Note: the PDK is modified. The flow below ran on ASAP7 with modified .lib files, in which the cells' delays, pin capacitances and power were randomly rescaled. The results are therefore not those of the original ASAP7. The other PDK files (.lef, .gds, wire RC) are unchanged.

**src/rtl/pippo_div_iter.sv**
```systemverilog
// Iterative non-restoring radix-2 divider: Z_WIDTH-bit dividend by D_WIDTH-bit divisor,
// signed or unsigned, one quotient bit per cycle, with divide-by-zero and overflow flags.
module pippo_div_iter #(
  parameter int Z_WIDTH = 64,
  parameter int D_WIDTH = Z_WIDTH / 2
) (
  input  logic               clk,
  input  logic               rst_n,
  input  logic               start,
  input  logic               sgn,
  input  logic [Z_WIDTH-1:0] z,
  input  logic [D_WIDTH-1:0] d,
  output logic               busy,
  output logic               done,
  output logic [D_WIDTH-1:0] q,
  output logic [D_WIDTH-1:0] s,
  output logic               div0,
  output logic               ovf
);

  localparam int P_WIDTH = Z_WIDTH + 1;
  localparam logic [D_WIDTH-1:0] Q_NEG_MAX = {1'b1, {(D_WIDTH-1){1'b0}}};
  localparam logic [D_WIDTH-1:0] CNT_LOAD  = D_WIDTH'(D_WIDTH - 1);

  typedef enum logic [2:0] {IDLE, PREP, CALC, FIX, DONE} state_t;

  state_t state_q, state_d;

  logic [Z_WIDTH-1:0] z_r;
  logic [D_WIDTH-1:0] d_r;
  logic               sgn_r;
  logic [P_WIDTH-1:0] pr;
  logic [D_WIDTH-1:0] dmag_r;
  logic [D_WIDTH-1:0] q_acc;
  logic [D_WIDTH-1:0] s_acc;
  logic [D_WIDTH-1:0] cnt;
  logic               q_neg;
  logic               r_neg;

  logic               z_neg, d_neg;
  logic [Z_WIDTH-1:0] z_mag;
  logic [D_WIDTH-1:0] d_mag;
  logic               prep_div0, prep_ovf;
  logic [P_WIDTH-1:0] div_al;
  logic [P_WIDTH-1:0] pr_sh;
  logic [P_WIDTH-1:0] pr_nxt;
  logic [D_WIDTH-1:0] r_mag;
  logic               fix_ovf;

  assign z_neg  = sgn_r & z_r[Z_WIDTH-1];
  assign d_neg  = sgn_r & d_r[D_WIDTH-1];
  assign z_mag  = z_neg ? -z_r : z_r;
  assign d_mag  = d_neg ? -d_r : d_r;

  assign prep_div0 = (d_r == '0);
  assign prep_ovf  = (z_mag[Z_WIDTH-1:D_WIDTH] >= d_mag);

  // The shift may wrap the top bit, but every add/sub result fits the register, so the
  // modular sum is exact and only the post-add value is ever inspected.
  assign div_al = {1'b0, dmag_r, {D_WIDTH{1'b0}}};
  assign pr_sh  = {pr[P_WIDTH-2:0], 1'b0};
  assign pr_nxt = pr[P_WIDTH-1] ? (pr_sh + div_al) : (pr_sh - div_al);

  // Low half of pr is all zeros after the last shift, so correction only touches the top.
  assign r_mag  = pr[P_WIDTH-1] ? (pr[Z_WIDTH-1:D_WIDTH] + dmag_r) : pr[Z_WIDTH-1:D_WIDTH];

  assign fix_ovf = sgn_r & (q_neg ? (q_acc > Q_NEG_MAX) : q_acc[D_WIDTH-1]);

  // NOTE: every variable written in an always_comb gets a default first; a path that
  // leaves one unassigned would infer a latch.
  always_comb begin
    state_d = state_q;
    busy    = 1'b0;
    unique case (state_q)
      IDLE: if (start) state_d = PREP;
      PREP: begin
        busy = 1'b1;
        if (prep_div0 || prep_ovf) state_d = DONE;
        else                       state_d = CALC;
      end
      CALC: begin
        busy = 1'b1;
        if (cnt == '0) state_d = FIX;
      end
      FIX: begin
        busy    = 1'b1;
        state_d = DONE;
      end
      DONE:    state_d = IDLE;
      default: state_d = IDLE;
    endcase
  end

  // NOTE: sequential state uses non-blocking assignments so every register samples the
  // pre-edge values of the others, independent of statement order.
  always_ff @(posedge clk or negedge rst_n) begin
    if (!rst_n) state_q <= IDLE;
    else        state_q <= state_d;
  end

  always_ff @(posedge clk or negedge rst_n) begin
    if (!rst_n) begin
      z_r    <= '0;
      d_r    <= '0;
      sgn_r  <= 1'b0;
      pr     <= '0;
      dmag_r <= '0;
      q_acc  <= '0;
      s_acc  <= '0;
      cnt    <= '0;
      q_neg  <= 1'b0;
      r_neg  <= 1'b0;
      done   <= 1'b0;
      q      <= '0;
      s      <= '0;
      div0   <= 1'b0;
      ovf    <= 1'b0;
    end else begin
      done <= 1'b0;
      unique case (state_q)
        IDLE: begin
          if (start) begin
            z_r   <= z;
            d_r   <= d;
            sgn_r <= sgn;
            div0  <= 1'b0;
            ovf   <= 1'b0;
          end
        end
        PREP: begin
          pr     <= {1'b0, z_mag};
          dmag_r <= d_mag;
          q_neg  <= z_neg ^ d_neg;
          r_neg  <= z_neg;
          q_acc  <= '0;
          cnt    <= CNT_LOAD;
          if (prep_div0)     div0 <= 1'b1;
          else if (prep_ovf) ovf  <= 1'b1;
        end
        CALC: begin
          pr    <= pr_nxt;
          q_acc <= {q_acc[D_WIDTH-2:0], ~pr_nxt[P_WIDTH-1]};
          if (cnt != '0) cnt <= cnt - D_WIDTH'(1);
        end
        FIX: begin
          ovf   <= fix_ovf;
          q_acc <= q_neg ? -q_acc : q_acc;
          s_acc <= r_neg ? -r_mag : r_mag;
        end
        DONE: begin
          done <= 1'b1;
          q    <= (div0 || ovf) ? '0 : q_acc;
          s    <= (div0 || ovf) ? '0 : s_acc;
        end
        default: ;
      endcase
    end
  end

endmodule

```
**config.mk**
```make
export PLATFORM = asap7
export DESIGN_NAME = pippo_div_iter
export DESIGN_NICKNAME = d
export VERILOG_FILES = /design/src/rtl/pippo_div_iter.sv
export SDC_FILE = /design/constraint.sdc
export NUM_CORES = 1
export LEC_CHECK = 0
export BUFFER_PORTS_ARGS = -buffer_cell BUFx2_ASAP7_75t_R
export CAP_MARGIN = 25
export CORE_ASPECT_RATIO = 1.5
export CORE_MARGIN = 1
export CORE_UTILIZATION = 45
export CORNER = TC
export CTS_CLUSTER_DIAMETER = 20
export DETAILED_ROUTE_END_ITERATION = 10
export GPL_ROUTABILITY_DRIVEN = 0
export GPL_TIMING_DRIVEN = 0
export PLACE_DENSITY = 0.7
export SYNTH_ARGS = -nofsm -noshare
export SYNTH_HDL_FRONTEND = slang
export SYNTH_SLANG_ARGS = --single-unit
export TC_NLDM_LIB_FILES = /design/modified/asap7sc7p5t_AO_RVT_TT_nldm_211120.lib /design/modified/asap7sc7p5t_INVBUF_RVT_TT_nldm_220122.lib /design/modified/asap7sc7p5t_OA_RVT_TT_nldm_211120.lib /design/modified/asap7sc7p5t_SIMPLE_RVT_TT_nldm_211120.lib /design/modified/asap7sc7p5t_SEQ_RVT_TT_nldm_220123.lib
```
**constraint.sdc**
```tcl
# times in ps, capacitances in fF
create_clock -name clk -period 1130 [get_ports clk]
set_input_delay 226 -clock clk [delete_from_list [all_inputs] [get_ports clk]]
set_output_delay 226 -clock clk [all_outputs]
set_load 0.5 [all_outputs]
```
**asap7_excerpts/config.mk**
```make
# Some lines of asap7/config.mk
# A value set with ?= is a default, which the design's own settings replace.
export DONT_USE_CELLS          = *x1p*_ASAP7* *xp*_ASAP7*
export DONT_USE_CELLS          += SDF* ICG*
export PLACE_DENSITY ?= 0.60
export MIN_ROUTING_LAYER       ?= M2
export MIN_CLK_ROUTING_LAYER   ?= M4
export MAX_ROUTING_LAYER       ?= M7
```
**asap7_excerpts/tech.lef**
```lef
# Some lines of asap7/lef/asap7_tech_1x_201209.lef
LAYER M2
  TYPE ROUTING ;
  DIRECTION HORIZONTAL ;
  WIDTH 0.018 ;
  PITCH 0.045 0.036 ;
END M2
LAYER M3
  TYPE ROUTING ;
  DIRECTION VERTICAL ;
  PITCH 0.036 ;
  WIDTH 0.018 ;
END M3
LAYER M4
  TYPE ROUTING ;
  DIRECTION HORIZONTAL ;
  PITCH 0.048 ;
  WIDTH 0.024 ;
END M4
LAYER M5
  TYPE ROUTING ;
  DIRECTION VERTICAL ;
  PITCH 0.048 ;
  WIDTH 0.024 ;
END M5
LAYER M6
  TYPE ROUTING ;
  DIRECTION HORIZONTAL ;
  PITCH 0.064 ;
  WIDTH 0.032 ;
END M6
LAYER M7
  TYPE ROUTING ;
  DIRECTION VERTICAL ;
  PITCH 0.064 ;
  WIDTH 0.032 ;
  TYPE ROUTING ;
  DIRECTION VERTICAL ;
END M7
# Some lines of asap7/lef/asap7sc7p5t_28_R_1x_220121a.lef
SITE asap7sc7p5t
  CLASS CORE ;
  SIZE 0.054 BY 0.270 ;
END asap7sc7p5t
```
**asap7_excerpts/setRC.tcl**
```tcl
# Some lines of asap7/setRC.tcl
# Resistance in kohm and capacitance in fF, per um of wire. Final timing uses extracted values instead.
set_layer_rc -layer M2 -resistance 4.62311E-02 -capacitance 1.84542E-01
set_layer_rc -layer M3 -resistance 3.63251E-02 -capacitance 1.53955E-01
set_layer_rc -layer M4 -resistance 2.03083E-02 -capacitance 1.89434E-01
set_layer_rc -layer M5 -resistance 1.93005E-02 -capacitance 1.71593E-01
set_layer_rc -layer M6 -resistance 1.18619E-02 -capacitance 1.76146E-01
set_layer_rc -layer M7 -resistance 1.25311E-02 -capacitance 1.47030E-01
set_wire_rc -signal -resistance 3.23151E-02 -capacitance 1.73323E-01
set_wire_rc -clock -resistance 5.13971E-02 -capacitance 1.44549E-01
```
**asap7_excerpts/modified/cells.lib**
```liberty
/* modified .lib: these are not the original PDK's values */
/* An excerpt, not the whole library; the values are the modified ones that the flow read. It holds,
   for a selection of cell families, the type with the most total area after synthesis (run 1). It
   also covers part of the worst setup path after layout (run 1). Delay tables are given for some
   arcs of that path, cut to the rows and columns near its slews and loads. Of an arc's conditions,
   only those that set its delay on the path are kept. The other tables are samples, cut to their
   first index points. All files have the units and conditions of the first. Other cells, attributes
   and tables are omitted. */
/* /design/modified/asap7sc7p5t_AO_RVT_TT_nldm_211120.lib (modified) */
library (asap7sc7p5t_AO_RVT_TT_nldm_211120) {
  delay_model : table_lookup;
  capacitive_load_unit (1,ff);
  leakage_power_unit : "1pW";
  time_unit : "1ps";
  voltage_unit : "1V";
  nom_voltage : 0.7;
  lu_table_template (delay_template_7x7_x1) {
    variable_1 : input_net_transition;
    variable_2 : total_output_net_capacitance;
  }
  power_lut_template (power_template_7x7_x1) {
    variable_1 : input_transition_time;
    variable_2 : total_output_net_capacitance;
  }
  cell (AO21x1_ASAP7_75t_R) {
    area : 0.08748;
    leakage_power () {
      value : 87.3598;
    }
    pin (Y) {
      direction : output;
      function : "(A1 * A2) + (B)";
      max_capacitance : 46.08;
      internal_power () {
        related_pin : "B";
        when : "(!A1 * !A2)";
        rise_power (power_template_7x7_x1) {
          index_1 ("5, 10, 20");
          index_2 ("0.72, 1.44, 2.88");
          values ( \
            "0.109158, 0.113536, 0.117121", \
            "0.104665, 0.108796, 0.112512", \
            "0.100263, 0.103744, 0.108434" \
          );
        }
      }
    }
    pin (A1) {
      direction : input;
      capacitance : 0.478181;
      rise_capacitance : 0.478181;
      fall_capacitance : 0.470832;
    }
    pin (A2) {
      direction : input;
      capacitance : 0.490217;
      rise_capacitance : 0.490217;
      fall_capacitance : 0.489865;
    }
    pin (B) {
      direction : input;
      capacitance : 0.490834;
      rise_capacitance : 0.485479;
      fall_capacitance : 0.490834;
    }
  }
  cell (AO31x2_ASAP7_75t_R) {
    area : 0.23328;
    pin (Y) {
      direction : output;
      function : "(A1 * A2 * A3) + (B)";
      max_capacitance : 92.16;
      timing () {
        related_pin : "A1";
        timing_sense : positive_unate;
        timing_type : combinational;
        cell_rise (delay_template_7x7_x1) {
          index_1 ("20, 40");
          index_2 ("1.44, 2.88, 5.76");
          values ( \
            "20.6836, 23.7212, 28.9935", \
            "24.7444, 27.8212, 33.1859" \
          );
        }
      }
    }
    pin (A1) {
      direction : input;
      capacitance : 0.952502;
      rise_capacitance : 0.942113;
      fall_capacitance : 0.952502;
    }
    pin (A2) {
      direction : input;
      capacitance : 0.886608;
      rise_capacitance : 0.886608;
      fall_capacitance : 0.884931;
    }
    pin (A3) {
      direction : input;
      capacitance : 0.877759;
      rise_capacitance : 0.877759;
      fall_capacitance : 0.875317;
    }
    pin (B) {
      direction : input;
      capacitance : 0.784126;
      rise_capacitance : 0.784126;
      fall_capacitance : 0.78307;
    }
  }
}
/* /design/modified/asap7sc7p5t_INVBUF_RVT_TT_nldm_220122.lib (modified) */
library (asap7sc7p5t_INVBUF_RVT_TT_nldm_211120) {
  lu_table_template (delay_template_7x7_x1) {
    variable_1 : input_net_transition;
    variable_2 : total_output_net_capacitance;
  }
  cell (BUFx2_ASAP7_75t_R) {
    area : 0.0729;
    leakage_power () {
      value : 73.67;
    }
    pin (Y) {
      direction : output;
      function : "A";
      max_capacitance : 92.16;
      timing () {
        related_pin : "A";
        timing_sense : positive_unate;
        timing_type : combinational;
        cell_rise (delay_template_7x7_x1) {
          index_1 ("5, 10");
          index_2 ("1.44, 2.88, 5.76");
          values ( \
            "10.6262, 12.7067, 16.4557", \
            "11.7417, 13.7784, 17.5962" \
          );
        }
      }
    }
    pin (A) {
      direction : input;
      capacitance : 0.443452;
      rise_capacitance : 0.443452;
      fall_capacitance : 0.443411;
    }
  }
  cell (INVx1_ASAP7_75t_R) {
    area : 0.04374;
    leakage_power () {
      value : 20.4635;
    }
    pin (Y) {
      direction : output;
      function : "!A";
      max_capacitance : 46.08;
      timing () {
        related_pin : "A";
        timing_sense : negative_unate;
        timing_type : combinational;
        cell_rise (delay_template_7x7_x1) {
          index_1 ("20, 40, 80");
          index_2 ("2.88, 5.76");
          values ( \
            "19.0481, 29.2118", \
            "25.4125, 35.9657", \
            "34.8666, 48.8876" \
          );
        }
      }
    }
    pin (A) {
      direction : input;
      capacitance : 0.675722;
      rise_capacitance : 0.675722;
      fall_capacitance : 0.675415;
    }
  }
}
/* /design/modified/asap7sc7p5t_OA_RVT_TT_nldm_211120.lib (modified) */
library (asap7sc7p5t_OA_RVT_TT_nldm_211120) {
  lu_table_template (delay_template_7x7_x1) {
    variable_1 : input_net_transition;
    variable_2 : total_output_net_capacitance;
  }
  cell (OA211x2_ASAP7_75t_R) {
    area : 0.11664;
    pin (Y) {
      direction : output;
      function : "(A1 * B * C) + (A2 * B * C)";
      max_capacitance : 92.16;
      timing () {
        related_pin : "B";
        timing_sense : positive_unate;
        timing_type : combinational;
        when : "(A1 * !A2 * C)";
        cell_rise (delay_template_7x7_x1) {
          index_1 ("10, 20, 40");
          index_2 ("1.44, 2.88, 5.76");
          values ( \
            "27.5964, 31.6556, 38.4395", \
            "29.9404, 33.9976, 40.7749", \
            "34.5697, 38.5521, 45.368" \
          );
        }
      }
    }
    pin (A1) {
      direction : input;
      capacitance : 0.395355;
      rise_capacitance : 0.39133;
      fall_capacitance : 0.395355;
    }
    pin (A2) {
      direction : input;
      capacitance : 0.418695;
      rise_capacitance : 0.418487;
      fall_capacitance : 0.418695;
    }
    pin (B) {
      direction : input;
      capacitance : 0.318988;
      rise_capacitance : 0.318988;
      fall_capacitance : 0.313915;
    }
    pin (C) {
      direction : input;
      capacitance : 0.327608;
      rise_capacitance : 0.327608;
      fall_capacitance : 0.320643;
    }
  }
  cell (OAI21x1_ASAP7_75t_R) {
    area : 0.11664;
    leakage_power () {
      value : 72.8442;
    }
    pin (Y) {
      direction : output;
      function : "(!A1 * !A2) + (!B)";
      max_capacitance : 46.08;
    }
    pin (A1) {
      direction : input;
      capacitance : 0.901044;
      rise_capacitance : 0.901044;
      fall_capacitance : 0.888611;
    }
    pin (A2) {
      direction : input;
      capacitance : 0.771523;
      rise_capacitance : 0.771523;
      fall_capacitance : 0.771462;
    }
    pin (B) {
      direction : input;
      capacitance : 1.01306;
      rise_capacitance : 1.01133;
      fall_capacitance : 1.01306;
    }
  }
}
/* /design/modified/asap7sc7p5t_SIMPLE_RVT_TT_nldm_211120.lib (modified) */
library (asap7sc7p5t_SIMPLE_RVT_TT_nldm_211120) {
  lu_table_template (delay_template_7x7_x1) {
    variable_1 : input_net_transition;
    variable_2 : total_output_net_capacitance;
  }
  power_lut_template (power_template_7x7_x1) {
    variable_1 : input_transition_time;
    variable_2 : total_output_net_capacitance;
  }
  cell (AND2x2_ASAP7_75t_R) {
    area : 0.08748;
    leakage_power () {
      value : 110.842;
    }
    pin (Y) {
      direction : output;
      function : "(A * B)";
      max_capacitance : 92.16;
    }
    pin (A) {
      direction : input;
      capacitance : 0.454326;
      rise_capacitance : 0.454326;
      fall_capacitance : 0.441897;
    }
    pin (B) {
      direction : input;
      capacitance : 0.494743;
      rise_capacitance : 0.494463;
      fall_capacitance : 0.494743;
    }
  }
  cell (AND5x2_ASAP7_75t_R) {
    area : 0.2916;
    pin (Y) {
      direction : output;
      function : "(A * B * C * D * E)";
      max_capacitance : 368.64;
      timing () {
        related_pin : "E";
        timing_sense : positive_unate;
        timing_type : combinational;
        cell_rise (delay_template_7x7_x1) {
          index_1 ("10, 20, 40, 80");
          index_2 ("5.76, 11.52");
          values ( \
            "44.2109, 55.6294", \
            "45.8567, 57.2759", \
            "48.4874, 59.8998", \
            "52.3255, 63.8577" \
          );
        }
      }
    }
    pin (A) {
      direction : input;
      capacitance : 0.93757;
      rise_capacitance : 0.932066;
      fall_capacitance : 0.93757;
    }
    pin (B) {
      direction : input;
      capacitance : 0.892033;
      rise_capacitance : 0.892033;
      fall_capacitance : 0.859941;
    }
    pin (C) {
      direction : input;
      capacitance : 0.919149;
      rise_capacitance : 0.919149;
      fall_capacitance : 0.886439;
    }
    pin (D) {
      direction : input;
      capacitance : 0.890761;
      rise_capacitance : 0.890761;
      fall_capacitance : 0.852279;
    }
    pin (E) {
      direction : input;
      capacitance : 0.878838;
      rise_capacitance : 0.878838;
      fall_capacitance : 0.841862;
    }
  }
  cell (FAx1_ASAP7_75t_R) {
    area : 0.20412;
    pin (CON) {
      direction : output;
      function : "(!A * !B) + (!A * !CI) + (!B * !CI)";
      max_capacitance : 46.08;
    }
    pin (SN) {
      direction : output;
      function : "(A * B * !CI) + (A * !B * CI) + (!A * B * CI) + (!A * !B * !CI)";
      max_capacitance : 46.08;
      timing () {
        related_pin : "B";
        timing_sense : positive_unate;
        timing_type : combinational;
        when : "(A * !CI)";
        cell_rise (delay_template_7x7_x1) {
          index_1 ("20, 40");
          index_2 ("1.44, 2.88, 5.76");
          values ( \
            "44.1685, 66.5106, 110.648", \
            "49.4882, 71.7778, 115.886" \
          );
        }
      }
    }
    pin (A) {
      direction : input;
      capacitance : 1.37022;
      rise_capacitance : 1.36747;
      fall_capacitance : 1.37022;
    }
    pin (B) {
      direction : input;
      capacitance : 1.49753;
      rise_capacitance : 1.49689;
      fall_capacitance : 1.49753;
    }
    pin (CI) {
      direction : input;
      capacitance : 1.12084;
      rise_capacitance : 1.11922;
      fall_capacitance : 1.12084;
    }
  }
  cell (MAJx2_ASAP7_75t_R) {
    area : 0.13122;
    leakage_power () {
      value : 159.279;
    }
    pin (Y) {
      direction : output;
      function : "(A * B) + (A * C) + (B * C)";
      max_capacitance : 92.16;
    }
    pin (A) {
      direction : input;
      capacitance : 0.448213;
      rise_capacitance : 0.44794;
      fall_capacitance : 0.448213;
    }
    pin (B) {
      direction : input;
      capacitance : 0.845782;
      rise_capacitance : 0.839078;
      fall_capacitance : 0.845782;
    }
    pin (C) {
      direction : input;
      capacitance : 0.719257;
      rise_capacitance : 0.719257;
      fall_capacitance : 0.718633;
    }
  }
  cell (NAND2x1_ASAP7_75t_R) {
    area : 0.08748;
    leakage_power () {
      value : 58.3907;
    }
    pin (Y) {
      direction : output;
      function : "(!A) + (!B)";
      max_capacitance : 46.08;
      timing () {
        related_pin : "A";
        timing_sense : negative_unate;
        timing_type : combinational;
        cell_rise (delay_template_7x7_x1) {
          index_1 ("5, 10");
          index_2 ("0.72, 1.44, 2.88");
          values ( \
            "8.71676, 11.2067, 16.0632", \
            "10.1577, 12.7294, 17.5696" \
          );
        }
      }
    }
    pin (A) {
      direction : input;
      capacitance : 1.03969;
      rise_capacitance : 1.03969;
      fall_capacitance : 1.00167;
    }
    pin (B) {
      direction : input;
      capacitance : 1.03985;
      rise_capacitance : 1.03829;
      fall_capacitance : 1.03985;
    }
  }
  cell (NOR2x1_ASAP7_75t_R) {
    area : 0.08748;
    leakage_power () {
      value : 42.6727;
    }
    pin (Y) {
      direction : output;
      function : "(!A * !B)";
      max_capacitance : 46.08;
      timing () {
        related_pin : "A";
        timing_sense : negative_unate;
        timing_type : combinational;
        cell_rise (delay_template_7x7_x1) {
          index_1 ("5, 10");
          index_2 ("0.72, 1.44, 2.88");
          values ( \
            "7.88173, 10.2644, 14.9582", \
            "9.15863, 11.5601, 16.2783" \
          );
        }
      }
    }
    pin (A) {
      direction : input;
      capacitance : 0.821115;
      rise_capacitance : 0.790269;
      fall_capacitance : 0.821115;
    }
    pin (B) {
      direction : input;
      capacitance : 0.834088;
      rise_capacitance : 0.834088;
      fall_capacitance : 0.832062;
    }
  }
  cell (OR3x1_ASAP7_75t_R) {
    area : 0.08748;
    leakage_power () {
      value : 57.2962;
    }
    pin (Y) {
      direction : output;
      function : "(A) + (B) + (C)";
      max_capacitance : 46.08;
      timing () {
        related_pin : "A";
        timing_sense : positive_unate;
        timing_type : combinational;
        cell_rise (delay_template_7x7_x1) {
          index_1 ("5, 10, 20");
          index_2 ("0.72, 1.44, 2.88");
          values ( \
            "8.24891, 10.1463, 13.752", \
            "9.28785, 11.1816, 14.7931", \
            "11.0703, 12.9687, 16.5841" \
          );
        }
      }
    }
    pin (A) {
      direction : input;
      capacitance : 0.627;
      rise_capacitance : 0.627;
      fall_capacitance : 0.624777;
    }
    pin (B) {
      direction : input;
      capacitance : 0.586246;
      rise_capacitance : 0.574248;
      fall_capacitance : 0.586246;
    }
    pin (C) {
      direction : input;
      capacitance : 0.586549;
      rise_capacitance : 0.573431;
      fall_capacitance : 0.586549;
    }
  }
  cell (TIEHIx1_ASAP7_75t_R) {
    area : 0.04374;
    leakage_power () {
      value : 0.666393;
    }
    pin (H) {
      direction : output;
      function : "1";
    }
  }
  cell (XNOR2x2_ASAP7_75t_R) {
    area : 0.16038;
    leakage_power () {
      value : 104.076;
    }
    pin (Y) {
      direction : output;
      function : "(A * B) + (!A * !B)";
      max_capacitance : 92.16;
      internal_power () {
        related_pin : "B";
        when : "!A";
        rise_power (power_template_7x7_x1) {
          index_1 ("5, 10, 20");
          index_2 ("1.44, 2.88");
          values ( \
            "0.641495, 0.651763", \
            "0.636309, 0.646151", \
            "0.628672, 0.638514" \
          );
        }
      }
    }
    pin (A) {
      direction : input;
      capacitance : 1.06992;
      rise_capacitance : 1.06523;
      fall_capacitance : 1.06992;
    }
    pin (B) {
      direction : input;
      capacitance : 1.03438;
      rise_capacitance : 1.03438;
      fall_capacitance : 0.919347;
    }
  }
  cell (XOR2x1_ASAP7_75t_R) {
    area : 0.17496;
    pin (Y) {
      direction : output;
      function : "(A * !B) + (!A * B)";
      max_capacitance : 46.08;
      timing () {
        related_pin : "A";
        timing_sense : positive_unate;
        timing_type : combinational;
        when : "!B";
        cell_rise (delay_template_7x7_x1) {
          index_1 ("10, 20, 40");
          index_2 ("0.72, 1.44, 2.88");
          values ( \
            "12.2846, 14.2938, 18.1228", \
            "14.3742, 16.3632, 20.1792", \
            "17.4108, 19.398, 23.2077" \
          );
        }
      }
    }
    pin (A) {
      direction : input;
      capacitance : 1.6709;
      rise_capacitance : 1.6709;
      fall_capacitance : 1.65306;
    }
    pin (B) {
      direction : input;
      capacitance : 1.67484;
      rise_capacitance : 1.67484;
      fall_capacitance : 1.62888;
    }
  }
}
/* /design/modified/asap7sc7p5t_SEQ_RVT_TT_nldm_220123.lib (modified) */
library (asap7sc7p5t_SEQ_RVT_TT_nldm_220123) {
  lu_table_template (delay_template_7x7) {
    variable_1 : input_net_transition;
    variable_2 : total_output_net_capacitance;
  }
  power_lut_template (passive_power_template_7x1) {
    variable_1 : input_transition_time;
  }
  cell (DFFASRHQNx1_ASAP7_75t_R) {
    area : 0.37908;
    leakage_power () {
      value : 161.591;
    }
    pin (QN) {
      direction : output;
      function : "IQN";
      max_capacitance : 46.08;
      timing () {
        related_pin : "CLK";
        timing_sense : non_unate;
        timing_type : rising_edge;
        cell_fall (delay_template_7x7) {
          index_1 ("10, 20");
          index_2 ("2.88, 5.76");
          values ( \
            "43.4356, 51.8959", \
            "45.5529, 54.0148" \
          );
        }
      }
    }
    pin (CLK) {
      direction : input;
      capacitance : 0.481415;
      rise_capacitance : 0.481415;
      fall_capacitance : 0.47954;
      internal_power () {
        when : "(!D * !RESETN * !SETN * !QN)";
        rise_power (passive_power_template_7x1) {
          index_1 ("5, 10");
          values ( \
            "0.440573, 0.435778" \
          );
        }
      }
    }
    pin (D) {
      direction : input;
      capacitance : 0.584146;
      rise_capacitance : 0.584146;
      fall_capacitance : 0.581105;
    }
    pin (RESETN) {
      direction : input;
      capacitance : 0.769382;
      rise_capacitance : 0.769382;
      fall_capacitance : 0.766817;
    }
    pin (SETN) {
      direction : input;
      capacitance : 1.12263;
      rise_capacitance : 1.12033;
      fall_capacitance : 1.12263;
    }
    ff (IQN,IQNN) {
      clear : "!SETN";
      clocked_on : "CLK";
      next_state : "!D";
      preset : "!RESETN";
    }
  }
}
```
# results with the modified .lib
Use of the excerpt's cells after synthesis (run 1)
{"lib_cell": "DFFASRHQNx1", "count": 362, "total_area_um2": 137.227}
{"lib_cell": "AO21x1", "count": 352, "total_area_um2": 30.793}
{"lib_cell": "XNOR2x2", "count": 172, "total_area_um2": 27.585}
{"lib_cell": "NOR2x1", "count": 199, "total_area_um2": 17.409}
{"lib_cell": "BUFx2", "count": 234, "total_area_um2": 17.059}
{"lib_cell": "OAI21x1", "count": 120, "total_area_um2": 13.997}
{"lib_cell": "AND2x2", "count": 154, "total_area_um2": 13.472}
{"lib_cell": "OR3x1", "count": 130, "total_area_um2": 11.372}
{"lib_cell": "NAND2x1", "count": 123, "total_area_um2": 10.760}
{"lib_cell": "INVx1", "count": 214, "total_area_um2": 9.360}
{"lib_cell": "OA211x2", "count": 54, "total_area_um2": 6.299}
{"lib_cell": "MAJx2", "count": 42, "total_area_um2": 5.511}
{"lib_cell": "AO31x2", "count": 19, "total_area_um2": 4.432}
{"lib_cell": "AND5x2", "count": 7, "total_area_um2": 2.041}
{"lib_cell": "XOR2x1", "count": 4, "total_area_um2": 0.700}
{"lib_cell": "FAx1", "count": 2, "total_area_um2": 0.408}
{"lib_cell": "TIEHIx1", "count": 1, "total_area_um2": 0.044}
{"lib_cell": "other types (36)", "count": 901, "total_area_um2": 109.175}
{"lib_cell": "total", "count": 3090, "total_area_um2": 417.644}

Slew, load and delay along the final worst setup path (run 1)
Loads are pin plus wire capacitance. Wire resistance can move a delay away from a plain table lookup.
{"block": "layout_path_start", "kind": "reg-to-reg", "launch_clk_at_ps": 57.4}
{"lib_cell": "DFFASRHQNx1", "pins": "CLK->QN", "edge_in_out": "rise->fall", "wire_delay_in_ps": 0.0, "input_transition_ps": 12.0, "fanout": 6, "output_load_fF": 4.10, "cell_delay_ps": 47.3, "out_arrival_ps": 104.7}
{"lib_cell": "INVx1", "pins": "A->Y", "edge_in_out": "fall->rise", "wire_delay_in_ps": 0.3, "input_transition_ps": 30.3, "fanout": 3, "output_load_fF": 3.41, "cell_delay_ps": 24.1, "out_arrival_ps": 129.2}
{"lib_cell": "FAx1", "pins": "B->SN", "edge_in_out": "rise->rise", "wire_delay_in_ps": 0.1, "input_transition_ps": 32.8, "fanout": 3, "output_load_fF": 1.99, "cell_delay_ps": 55.8, "out_arrival_ps": 185.1}
{"lib_cell": "AND2x2", "pins": "B->Y", "edge_in_out": "rise->rise", "wire_delay_in_ps": 0.1, "input_transition_ps": 58.6, "fanout": 2, "output_load_fF": 0.92, "cell_delay_ps": 27.0, "out_arrival_ps": 212.2}
{"lib_cell": "AO32x1", "pins": "B2->Y", "edge_in_out": "rise->rise", "wire_delay_in_ps": 0.0, "input_transition_ps": 9.5, "fanout": 5, "output_load_fF": 5.29, "cell_delay_ps": 35.9, "out_arrival_ps": 248.1}
{"lib_cell": "AND2x2", "pins": "B->Y", "edge_in_out": "rise->rise", "wire_delay_in_ps": 1.9, "input_transition_ps": 45.8, "fanout": 2, "output_load_fF": 1.83, "cell_delay_ps": 27.1, "out_arrival_ps": 277.1}
{"lib_cell": "AND5x2", "pins": "E->Y", "edge_in_out": "rise->rise", "wire_delay_in_ps": 0.2, "input_transition_ps": 12.6, "fanout": 3, "output_load_fF": 1.54, "cell_delay_ps": 36.3, "out_arrival_ps": 313.5}
{"lib_cell": "OA211x2", "pins": "C->Y", "edge_in_out": "rise->rise", "wire_delay_in_ps": 0.1, "input_transition_ps": 14.9, "fanout": 4, "output_load_fF": 2.89, "cell_delay_ps": 32.6, "out_arrival_ps": 346.2}
{"lib_cell": "AND5x2", "pins": "E->Y", "edge_in_out": "rise->rise", "wire_delay_in_ps": 0.3, "input_transition_ps": 20.3, "fanout": 7, "output_load_fF": 5.68, "cell_delay_ps": 45.1, "out_arrival_ps": 391.6}
{"lib_cell": "AND5x2", "pins": "B->Y", "edge_in_out": "rise->rise", "wire_delay_in_ps": 1.6, "input_transition_ps": 31.9, "fanout": 6, "output_load_fF": 5.56, "cell_delay_ps": 43.8, "out_arrival_ps": 437.0}
{"lib_cell": "AO31x2", "pins": "A1->Y", "edge_in_out": "rise->rise", "wire_delay_in_ps": 0.8, "input_transition_ps": 30.6, "fanout": 4, "output_load_fF": 3.53, "cell_delay_ps": 26.9, "out_arrival_ps": 464.7}
{"lib_cell": "OA211x2", "pins": "B->Y", "edge_in_out": "rise->rise", "wire_delay_in_ps": 0.4, "input_transition_ps": 19.2, "fanout": 1, "output_load_fF": 1.72, "cell_delay_ps": 30.5, "out_arrival_ps": 495.7}
{"lib_cell": "XOR2x1", "pins": "A->Y", "edge_in_out": "rise->rise", "wire_delay_in_ps": 0.1, "input_transition_ps": 15.4, "fanout": 1, "output_load_fF": 0.51, "cell_delay_ps": 12.8, "out_arrival_ps": 508.6}
{"lib_cell": "OA21x2", "pins": "A2->Y", "edge_in_out": "rise->rise", "wire_delay_in_ps": 0.0, "input_transition_ps": 8.9, "fanout": 1, "output_load_fF": 0.64, "cell_delay_ps": 19.2, "out_arrival_ps": 527.8}
{"block": "layout_capture", "t_arrival_ps": 527.9, "required_time_ps": 1173.6, "setup_slack_ps": 645.7}

# results with the modified .lib
==> impl_metrics.yaml, run 1 <==
sta:
  finalHoldViolCount: 0
  worst_pin_slew_ps: 295
  fmax_mhz: 2060
  finClkSkew_ps: 7.53
  period_minus_slack_ps: 484
  relSlewSlack_pct: 7.73
  setup_violations: 0
  grt_setup_unrepaired: "no"
  finalCritPeriodShare_pct: 42.9
  tns_ps: 0
  setup_ws_ps: 646
  drv_slew: 0
global_route:
  grt_pass1_vias: 27400
  grt_max_degree: 123
  grt_use_total_pct: 11.2
  grt_pass1_wl_mm: 15.1
  grt-ovfl-total: 0
die:
  initial_core_util_pct: 45.5
  dieArea_um2: 1060
  core_region_area_um2: 919
  io_pins: 168
  rows: 137
  die_y_um: 39.3
  die_x_um: 26.9
clocking:
  postCtsSetupBuffers: 0
  ctsResizeCount: 0
  cts-root-buf: "BUFx8"
  cts.path.max_buffers: 3
  clock-sinks: 362
  numCtsBuffers: 23
  clk_pin_slew_worst_paths_ps: 12
  ctsHoldBuffers: 0
  clkLatencyLatePin_ps: 58
  cts_tree: "built"
  htree_levels: 1
logic_synthesis:
  ys_warn_count: 1
  yosysTopAreaCell: "DFFASRHQNx1"
  synth-main-ff-cell: "DFFASRHQNx1"
  synth_top_area_share_pct: 32.9
  synth_seq_cells: 362
  syn_area_per_cell_um2: 0.135
  syn_inst: 3090
  netlist_area_um2: 418
  async_flop_share_pct: 100
  synth_area_leaders: "DFFASRHQNx1 33%, AO21x1 7.4%, XNOR2x2 6.6%"
  ys_seq_area_share_pct: 32.9
  synth.distinct_cells: 53
hold_path:
  hp-class: "flip-flop to flip-flop"
  hold_end: "q[9]"
  min_from: "q[9]"
  whs_path_depth: 1
drt:
  ant_nets: 0
  wl_m3_mm: 5.60
  drc: 0
  wire_per_inst_um: 2.56
  wl_m4_um: 697
  vias: 30300
  dr.first_iter.drc_count: 668
  avgViaCountPerCell: 7.70
  wl_m2_mm: 3.43
  drt_pass1_iterations: 4
  wl_mm: 10.1
placed_design:
  dpl_cell_area_um2: 455
  io_buffer_count: 167
  place_inst: 3895
  dp_slack_ps: 654
  dp_hpwl_mm: 8.12
power_and_ir_drop:
  ir_worst_vdd_v: 0.00254
  power.density_nw_per_um2: 9430
  power_leakage_uw: 0.192
  design_power_total_uw: 4380
final_layout:
  area_delta_synth_final_pct: 11.3
  nNetsFinal: 3749
  drive_above_1_share_pct: 34.7
  layoutNonFillerInstCount: 3937
  postLayoutCellArea_um2: 465
  final_cell_mix: "400 x BUFx2, 362 x DFFASRHQNx1, 362 x TIEHIx1"
  multi_input_area_um2: 252
  diodes: 0
  seqCellArea_um2: 137
  fillCellCount: 5025
  final_common_cell: "BUFx2"
critical_path:
  r2r_start: "dmag_r[1]"
  path_class: "flip-flop to flip-flop"
  start_kind: "flip-flop"
  cp_data_arrival_time_ps: 528
  critPathRequiredTime_ps: 1174
  critPathMaxFanout: 7
  r2r-end: "s_acc[31]"
  r2r.worst_path.cells: 13
  r2r_slack_ps: 646
  end_kind: "flip-flop"
job:
  drv_cap: 0
run_status:
  status: "complete, no violations"
layout make-up:
type	count	share of cell area [%]
Tap cell	274	1.72
Sequential cell	362	29.5
Tie cell	362	3.41
Multi-Input combinational cell	2262	54.2
Clock inverter	13	0.370
Buffer	250	4.14
Clock buffer	28	1.63
Inverter	215	2.03
Timing Repair Buffer	171	3.02
cell usage after synthesis, types with 5 or more instances:
library cell	instances
NOR2x1	199
OA31x2	5
XOR2x2	110
AO31x2	19
OAI21x1	120
OA211x2	54
BUFx6f	7
AND2x2	154
OA33x2	6
OA21x2	127
AO211x2	7
OA22x2	14
BUFx3	6
AOI22x1	7
XNOR2x2	172
AND5x2	7
AOI211x1	15
AND4x1	90
BUFx2	234
NOR3x1	17
OAI22x1	61
OR2x2	64
AND3x1	127
INVx1	214
AO22x1	10
OR3x1	130
MAJx2	42
OR4x1	30
AO221x1	33
DFFASRHQNx1	362
OR5x1	6
NAND2x1	123
AO21x1	352
AO21x2	12
AO32x1	16
NAND3x1	11
AOI21x1	65
AND5x1	33
worst max-delay path by stage:
stage / from / to / slack, ps / depth (start not counted)
detailed placement: dmag_r[1] / s_acc[31] / 654 / 13
finish: dmag_r[1] / s_acc[31] / 646 / 13
global route: dmag_r[1] / s_acc[31] / 630 / 13
CTS: dmag_r[1] / s_acc[31] / 650 / 13
global placement: rst_n / s[9] / 442 / 1
floorplan: dmag_r[1] / s_acc[31] / 693 / 13
flip-flops by register name, indices dropped and copies added (netlist names):
name and count:
d_r 32, sgn_r 1, q_acc 32, q 32
state_q 3, pr 65, dmag_r 32, z_r 64
s_acc 32, ovf 1, q_neg 1, done 1
cnt 32, s 32, r_neg 1, div0 1
critical path: stages, from the launching register on:
cell	delay, ps
DFFASRHQNx1	47
INVx1	24
FAx1	56
AND2x2	27
AO32x1	36
AND2x2	27
AND5x2	36
OA211x2	33
AND5x2	45
AND5x2	44
AO31x2	27
OA211x2	31
XOR2x1	13
OA21x2	19
metrics by stage:
step | util (%) | hold WS, ps
global route | 50.6 | 37.4
floorplan | - | 35.0
finish | 50.6 | 36.9
CTS | 50.5 | 37.2
global placement | 49.4 | 37.2
detailed placement | 49.5 | 37.4
per-layer routing:
metal | GRT usage, % | share of wire, %
M5 | 2.52 | 3.3
M6 | 0 | 0
M2 | 22.9 | 34
M4 | 1.40 | 6.9
M7 | 0 | 0
M3 | 26.8 | 56
power breakdown:
part	switching, uW	leakage, uW	total [uW]	internal [uW]
Sequential	151	0.0333	1110	963
Combinational	1290	0.151	2970	1680
Clock	148	0.00704	300	152
Total	1590	0.192	4380	2790
cell families (layout without fill, tap and decap cells):
kind of cell	Yosys count	in the layout	share of synthesized area [%]
other	1	362	0.0105
adders and majority gates	44	44	1.42
and+or+nand+nor	997	997	22.5
xor gates and xnor gates	286	286	11.0
AOI/OAI and AO/OA	935	935	25.3
buffers and inverters	465	677	6.86
DFF	362	362	32.9
Power figures use the tool's default switching activity.
==> run 2, diff against run 1 <==
==> constraint.sdc (replaced) <==
# times in ps, capacitances in fF
create_clock -name clk -period 455 [get_ports clk]
set_input_delay 91 -clock clk [delete_from_list [all_inputs] [get_ports clk]]
set_output_delay 91 -clock clk [all_outputs]
set_load 0.5 [all_outputs]
# results with the modified .lib
==> run 2 against run 1 <==
Effect of this change: critical path depth rose by 1; sequential share of layout area hardly changed; core utilization rose by 0.079 points; largest power group unchanged; clock skew increased by 0.63 ps; register-to-register slack worse by 640 ps; largest cell class unchanged; power rose by 150%.
==> impl_metrics.yaml, run 2 (synthesis gave the netlist of run 1 again) <==
drt:
  wl_mm: 10.1
  wl_m3_mm: 5.61
  dr.first_iter.drc_count: 683
  vias: 30600
  avgViaCountPerCell: 7.75
  wl_m4_um: 706
  ant_nets: 0
  drc: 0
  wire_per_inst_um: 2.55
  drt_pass1_iterations: 5
  wl_m2_mm: 3.41
placed_design:
  dp_hpwl_mm: 8.12
  place_inst: 3895
  io_buffer_count: 167
critical_path:
  cp_data_arrival_time_ps: 497
  cp_slowest_cell: "AND5x1"
  r2r_start: "dmag_r[10]"
  critPathMaxStageDelay_ps: 52
  cp_cell_sequence: "BUFx3, AND5x1, AND3x1, BUFx3, OA21x2, AND3x1, NOR3x1, NAND3x1, OA21x2, AO21x1, AOI21x1, OA21x2, OA211x2, OR4x1"
  crit_start: "dmag_r[10]"
  start_kind: "flip-flop"
  path_class: "flip-flop to flip-flop"
  critPathCapture: "pr[63]"
  critPathTopFamily: "simple AND/OR/NAND/NOR gates"
  critPathRequiredTime_ps: 506
  r2r_slack_ps: 9
  path_buf_inv: 2
  crit_top_cell: "OA21x2"
  r2r-end: "pr[63]"
  r2r.worst_path.cells: 14
  critPathMaxFanout: 10
  end_kind: "flip-flop"
  cp.depth: 14
final_layout:
  diodes: 0
  largest_register: "pr"
  area_delta_synth_final_pct: 11.5
  layoutNonFillerInstCount: 3945
  final_cell_mix: "400 x BUFx2, 362 x DFFASRHQNx1, 362 x TIEHIx1"
  nNetsFinal: 3757
  fillCellCount: 5022
  final_common_cell: "BUFx2"
  drive_above_1_share_pct: 34.9
  top_regs: "pr: 65 flops, z_r: 64 flops"
  largest_reg_flops: 65
power_and_ir_drop:
  power_leakage_uw: 0.192
  power.density_nw_per_um2: 23400
  design_power_total_uw: 10900
  ir_worst_vdd_v: 0.00641
global_route:
  grt_pass1_vias: 27400
  grt_max_degree: 123
  grt_use_total_pct: 11.2
  grt-ovfl-total: 0
  grt_pass1_wl_mm: 15.1
job:
  drv_cap: 0
clocking:
  cts_tree: "built"
  clk_pin_slew_worst_paths_ps: 11
  cts-root-buf: "BUFx8"
  htree_levels: 1
  ctsHoldBuffers: 0
  clock-sinks: 362
  cts.path.max_buffers: 3
  clkLatencyLatePin_ps: 59
  numCtsBuffers: 23
sta:
  tns_ps: 0
  period_minus_slack_ps: 446
  whs_ps: 35.2
  setup_violations: 0
  worst_pin_slew_ps: 268
  drv_slew: 0
  grt_setup_unrepaired: "no"
  fmax_mhz: 2240
  relSlewSlack_pct: 16.1
  finalCritPeriodShare_pct: 98.1
  finalHoldViolCount: 0
  finClkSkew_ps: 8.15
die:
  io_pins: 168
  dieArea_um2: 1060
  initial_core_util_pct: 45.5
  core_region_area_um2: 919
  die_x_um: 26.9
  die_y_um: 39.3
  rows: 137
run_status:
  status: "complete, no violations"
hold_path:
  hp-class: "primary input to asynchronous set/reset pin"
[run 2: worst min-delay path by stage]
stage,start,end,cells after the start
floorplan,s_acc[1],s_acc[1],1
global placement,q[18],q[18],1
detailed placement,q[15],q[15],1
CTS,rst_n,cnt[18],1
global route,rst_n,cnt[17],1
finish,rst_n,cnt[17],1
[run 2: report_power, final]
group / total, uW / switching [uW] / internal, uW
Combinational: 7380 / 3200 / 4180
Sequential: 2770 / 376 / 2390
Clock: 744 / 368 / 377
Total: 10900 / 3940 / 6950
[run 2: metrics by stage]
step	setup WS (ps)	util (%)	area (um2)
after floorplan	18.4	-	433
after global placement	-98.0	49.4	454
after detailed placement	-21.2	49.5	455
after CTS	1.05	50.6	465
final	8.70	50.7	465
after global routing	0.866	50.7	465
[run 2: timing repair]
action,in CTS,in global routing
setup buffers,3,5
pin swaps,2,3
gates cloned,0,0
setup endpoints to repair,7,5
resized for setup,1,1
[run 2: cell type report]
class | instances | area (um2) | area share, %
buffer | 250 | 19.2 | 4.13
clock buffer | 28 | 7.58 | 1.63
clock inverter | 13 | 1.72 | 0.370
inverter | 215 | 9.43 | 2.03
multi-input combinational | 2262 | 252 | 54.1
sequential | 362 | 137 | 29.5
tap | 274 | 7.99 | 1.72
tie | 362 | 15.8 | 3.40
timing repair buffer | 179 | 14.7 | 3.16
[run 2: metal layers]
layer | vias to the layer above | track usage [%]
M1 | 11600 | -
M2 | 17200 | 22.9
M3 | 1581 | 26.9
M4 | 204 | 1.40
M5 | 2 | 2.52
M6 | 2 | 0
M7 | - | 0
[run 2: worst register-to-register path, stage delays in order, from the launching register on]
cell and delay, ps:
DFFASRHQNx1 42, BUFx3 20, AND5x1 53, AND3x1 43, BUFx3 24, OA21x2 24, AND3x1 27, NOR3x1 17
NAND3x1 17, OA21x2 28, AO21x1 27, AOI21x1 27, OA21x2 39, OA211x2 33, OR4x1 21
==> run 3, diff against run 2 <==
--- a/config.mk
+++ b/config.mk
@@ -15,7 +15,8 @@
 export DETAILED_ROUTE_END_ITERATION = 10
 export GPL_ROUTABILITY_DRIVEN = 0
 export GPL_TIMING_DRIVEN = 0
-export PLACE_DENSITY = 0.7
+export PLACE_DENSITY = 0.72
+export REMOVE_ABC_BUFFERS = 1
 export SYNTH_ARGS = -nofsm -noshare
 export SYNTH_HDL_FRONTEND = slang
 export SYNTH_SLANG_ARGS = --single-unit
==> constraint.sdc (replaced) <==
# times in ps, capacitances in fF
create_clock -name clk -period 400 [get_ports clk]
set_input_delay 80 -clock clk [delete_from_list [all_inputs] [get_ports clk]]
set_output_delay 80 -clock clk [all_outputs]
set_load 0.5 [all_outputs]
# results with the modified .lib
==> run 3 against run 2 <==
Effect of this change: the run now ends with negative setup slack unresolved; power rose by 17%; clock skew down 0.28 ps; sequential power rose by 22%; critical path depth unchanged; critical path type unchanged; largest power group unchanged.
==> impl_metrics.yaml, run 3 (synthesis gave the netlist of run 1 again) <==
sta:
  fmax_mhz: 2410
  worst_pin_slew_ps: 220
  setup_violations: 11
  finalCritPeriodShare_pct: 104
  period_minus_slack_ps: 415
  drv_slew: 0
  setup_ws_ps: -14.7
  finClkSkew_ps: 7.87
  grt_setup_unrepaired: "yes"
  finalHoldViolCount: 0
  relSlewSlack_pct: 31.2
  tns_ps: -88.6
clocking:
  cts.path.max_buffers: 3
  ctsHoldBuffers: 0
  clock-sinks: 362
  numCtsBuffers: 24
  cts-root-buf: "BUFx8"
  htree_levels: 1
  clk_pin_slew_worst_paths_ps: 12
  cts_tree: "built"
  clkLatencyLatePin_ps: 60
final_layout:
  fillCellCount: 4691
  largest_reg_flops: 65
  drive_above_1_share_pct: 35.7
  nNetsFinal: 3740
  area_delta_synth_final_pct: 14.2
  top_regs: "pr: 65 flops, z_r: 64 flops"
  largest_register: "pr"
  diodes: 0
  layoutNonFillerInstCount: 3930
  final_cell_mix: "362 x DFFASRHQNx1, 362 x TIEHIx1, 349 x AO21x1"
global_route:
  grt_use_total_pct: 10.2
  grt-ovfl-total: 0
  grt_max_degree: 128
  grt_pass1_wl_mm: 14.2
  grt_pass1_vias: 27200
critical_path:
  critPathMaxFanout: 6
  critPathRequiredTime_ps: 442
  end_kind: "flip-flop"
  crit_start: "dmag_r[0]"
  path_class: "flip-flop to flip-flop"
  r2r_start: "dmag_r[0]"
  critPathCapture: "s_acc[31]"
  start_kind: "flip-flop"
  cp_data_arrival_time_ps: 457
  r2r.worst_path.cells: 14
  r2r_slack_ps: -15
  r2r-end: "s_acc[31]"
power_and_ir_drop:
  p_switching_uw: 4480
  power.density_nw_per_um2: 26700
  combPwrFrac_pct: 66.8
  ir_worst_vdd_v: 0.00800
  power_leakage_uw: 0.207
  cell_internal_pwr_uw: 8270
  pwr-share-clk_pct: 6.7
  netSwitchingFraction_pct: 35.1
  seqPwrFrac_pct: 26.5
drt:
  drt_pass1_iterations: 5
  ant_nets: 0
  top_layer_used: "M5"
  dr.first_iter.drc_count: 606
  wire_per_inst_um: 2.35
  avgViaCountPerCell: 7.70
  wl_m4_um: 816
  wl_mm: 9.23
  drc: 0
  vias: 30300
  wl_m3_mm: 4.89
  wl_m2_mm: 3.32
die:
  die_y_um: 39.3
  die_x_um: 26.9
  dieArea_um2: 1060
  rows: 137
  initial_core_util_pct: 45.5
  core_region_area_um2: 919
  io_pins: 168
job:
  drv_cap: 0
placed_design:
  dp_hpwl_mm: 6.60
  place_inst: 3682
  io_buffer_count: 167
run_status:
  violations: "negative setup slack"
  status: "finished with violations"
hold_path:
  hp-class: "primary input to asynchronous set/reset pin"
## run 3: worst max-delay path: stages, from the launching register on
cell	delay, ps
DFFASRHQNx1	44
NOR2x1	13
FAx1	18
MAJx2	29
OA211x2	31
AO21x1	20
XOR2x2	22
AND5x2	28
OA211x2	30
AND5x2	31
AND5x2	43
AO31x2	23
OA211x2	30
XOR2x1	14
OA21x2	20
## run 3: worst min-delay path by stage
stage               endpoint     start  slack, ps  cells after the start
CTS                   z_r[0]     rst_n         19                      1
global placement    s_acc[1]  s_acc[1]         37                      1
global route          z_r[0]     rst_n         17                      1
floorplan           s_acc[1]  s_acc[1]         35                      1
detailed placement     q[16]     q[16]         37                      1
finish                z_r[0]     rst_n         24                      1
## run 3: per-layer routing
layer | vias up | global-route usage [%]
M1 | 11500 | -
M2 | 16900 | 23.1
M3 | 1665 | 22.7
M4 | 149 | 1.61
M5 | 0 | 1.72
M6 | 0 | 0
M7 | - | 0
## run 3: repair_timing
action	4_1_cts	5_1_grt
setup endpoints to repair	121	59
setup buffers	126	74
pin swaps	49	77
gates cloned	4	2
resized for setup	55	19
## run 3: cell type report
cell class,count,area (um2),area share [%]
Timing Repair Buffer,405,41.5,8.70
Multi-Input combinational cell,2266,255,53.5
Clock buffer,26,7.46,1.57
Inverter,215,9.96,2.09
Sequential cell,362,137,28.8
Tie cell,362,15.8,3.32
Clock inverter,18,1.71,0.358
Tap cell,274,7.99,1.68
Timing Repair inverter,2,0.233,0.0489
## run 3: metrics by stage
step | setup slack, ps | util [%] | hold slack (ps) | total power [uW] | instance area (um2)
2_1_floorplan | -281 | - | 35.0 | 10300 | 414
3_3_place_gp | -527 | 47.3 | 37.2 | 11100 | 434
3_5_place_dp | -184 | 48.5 | 37.5 | 11200 | 445
4_1_cts | -18.1 | 51.1 | 19.4 | 12500 | 469
5_1_grt | -24.3 | 51.9 | 16.9 | 13100 | 477
6_report | -14.7 | 51.9 | 24.0 | 12800 | 477
## run 3: power groups by stage
stage	clock (uW)	combinational [uW]	sequential, uW
after floorplan	0	6840	3420
after global placement	0	7490	3590
after detailed placement	0	7660	3580
after CTS	860	8200	3400
after global routing	893	8820	3420
final	850	8520	3380
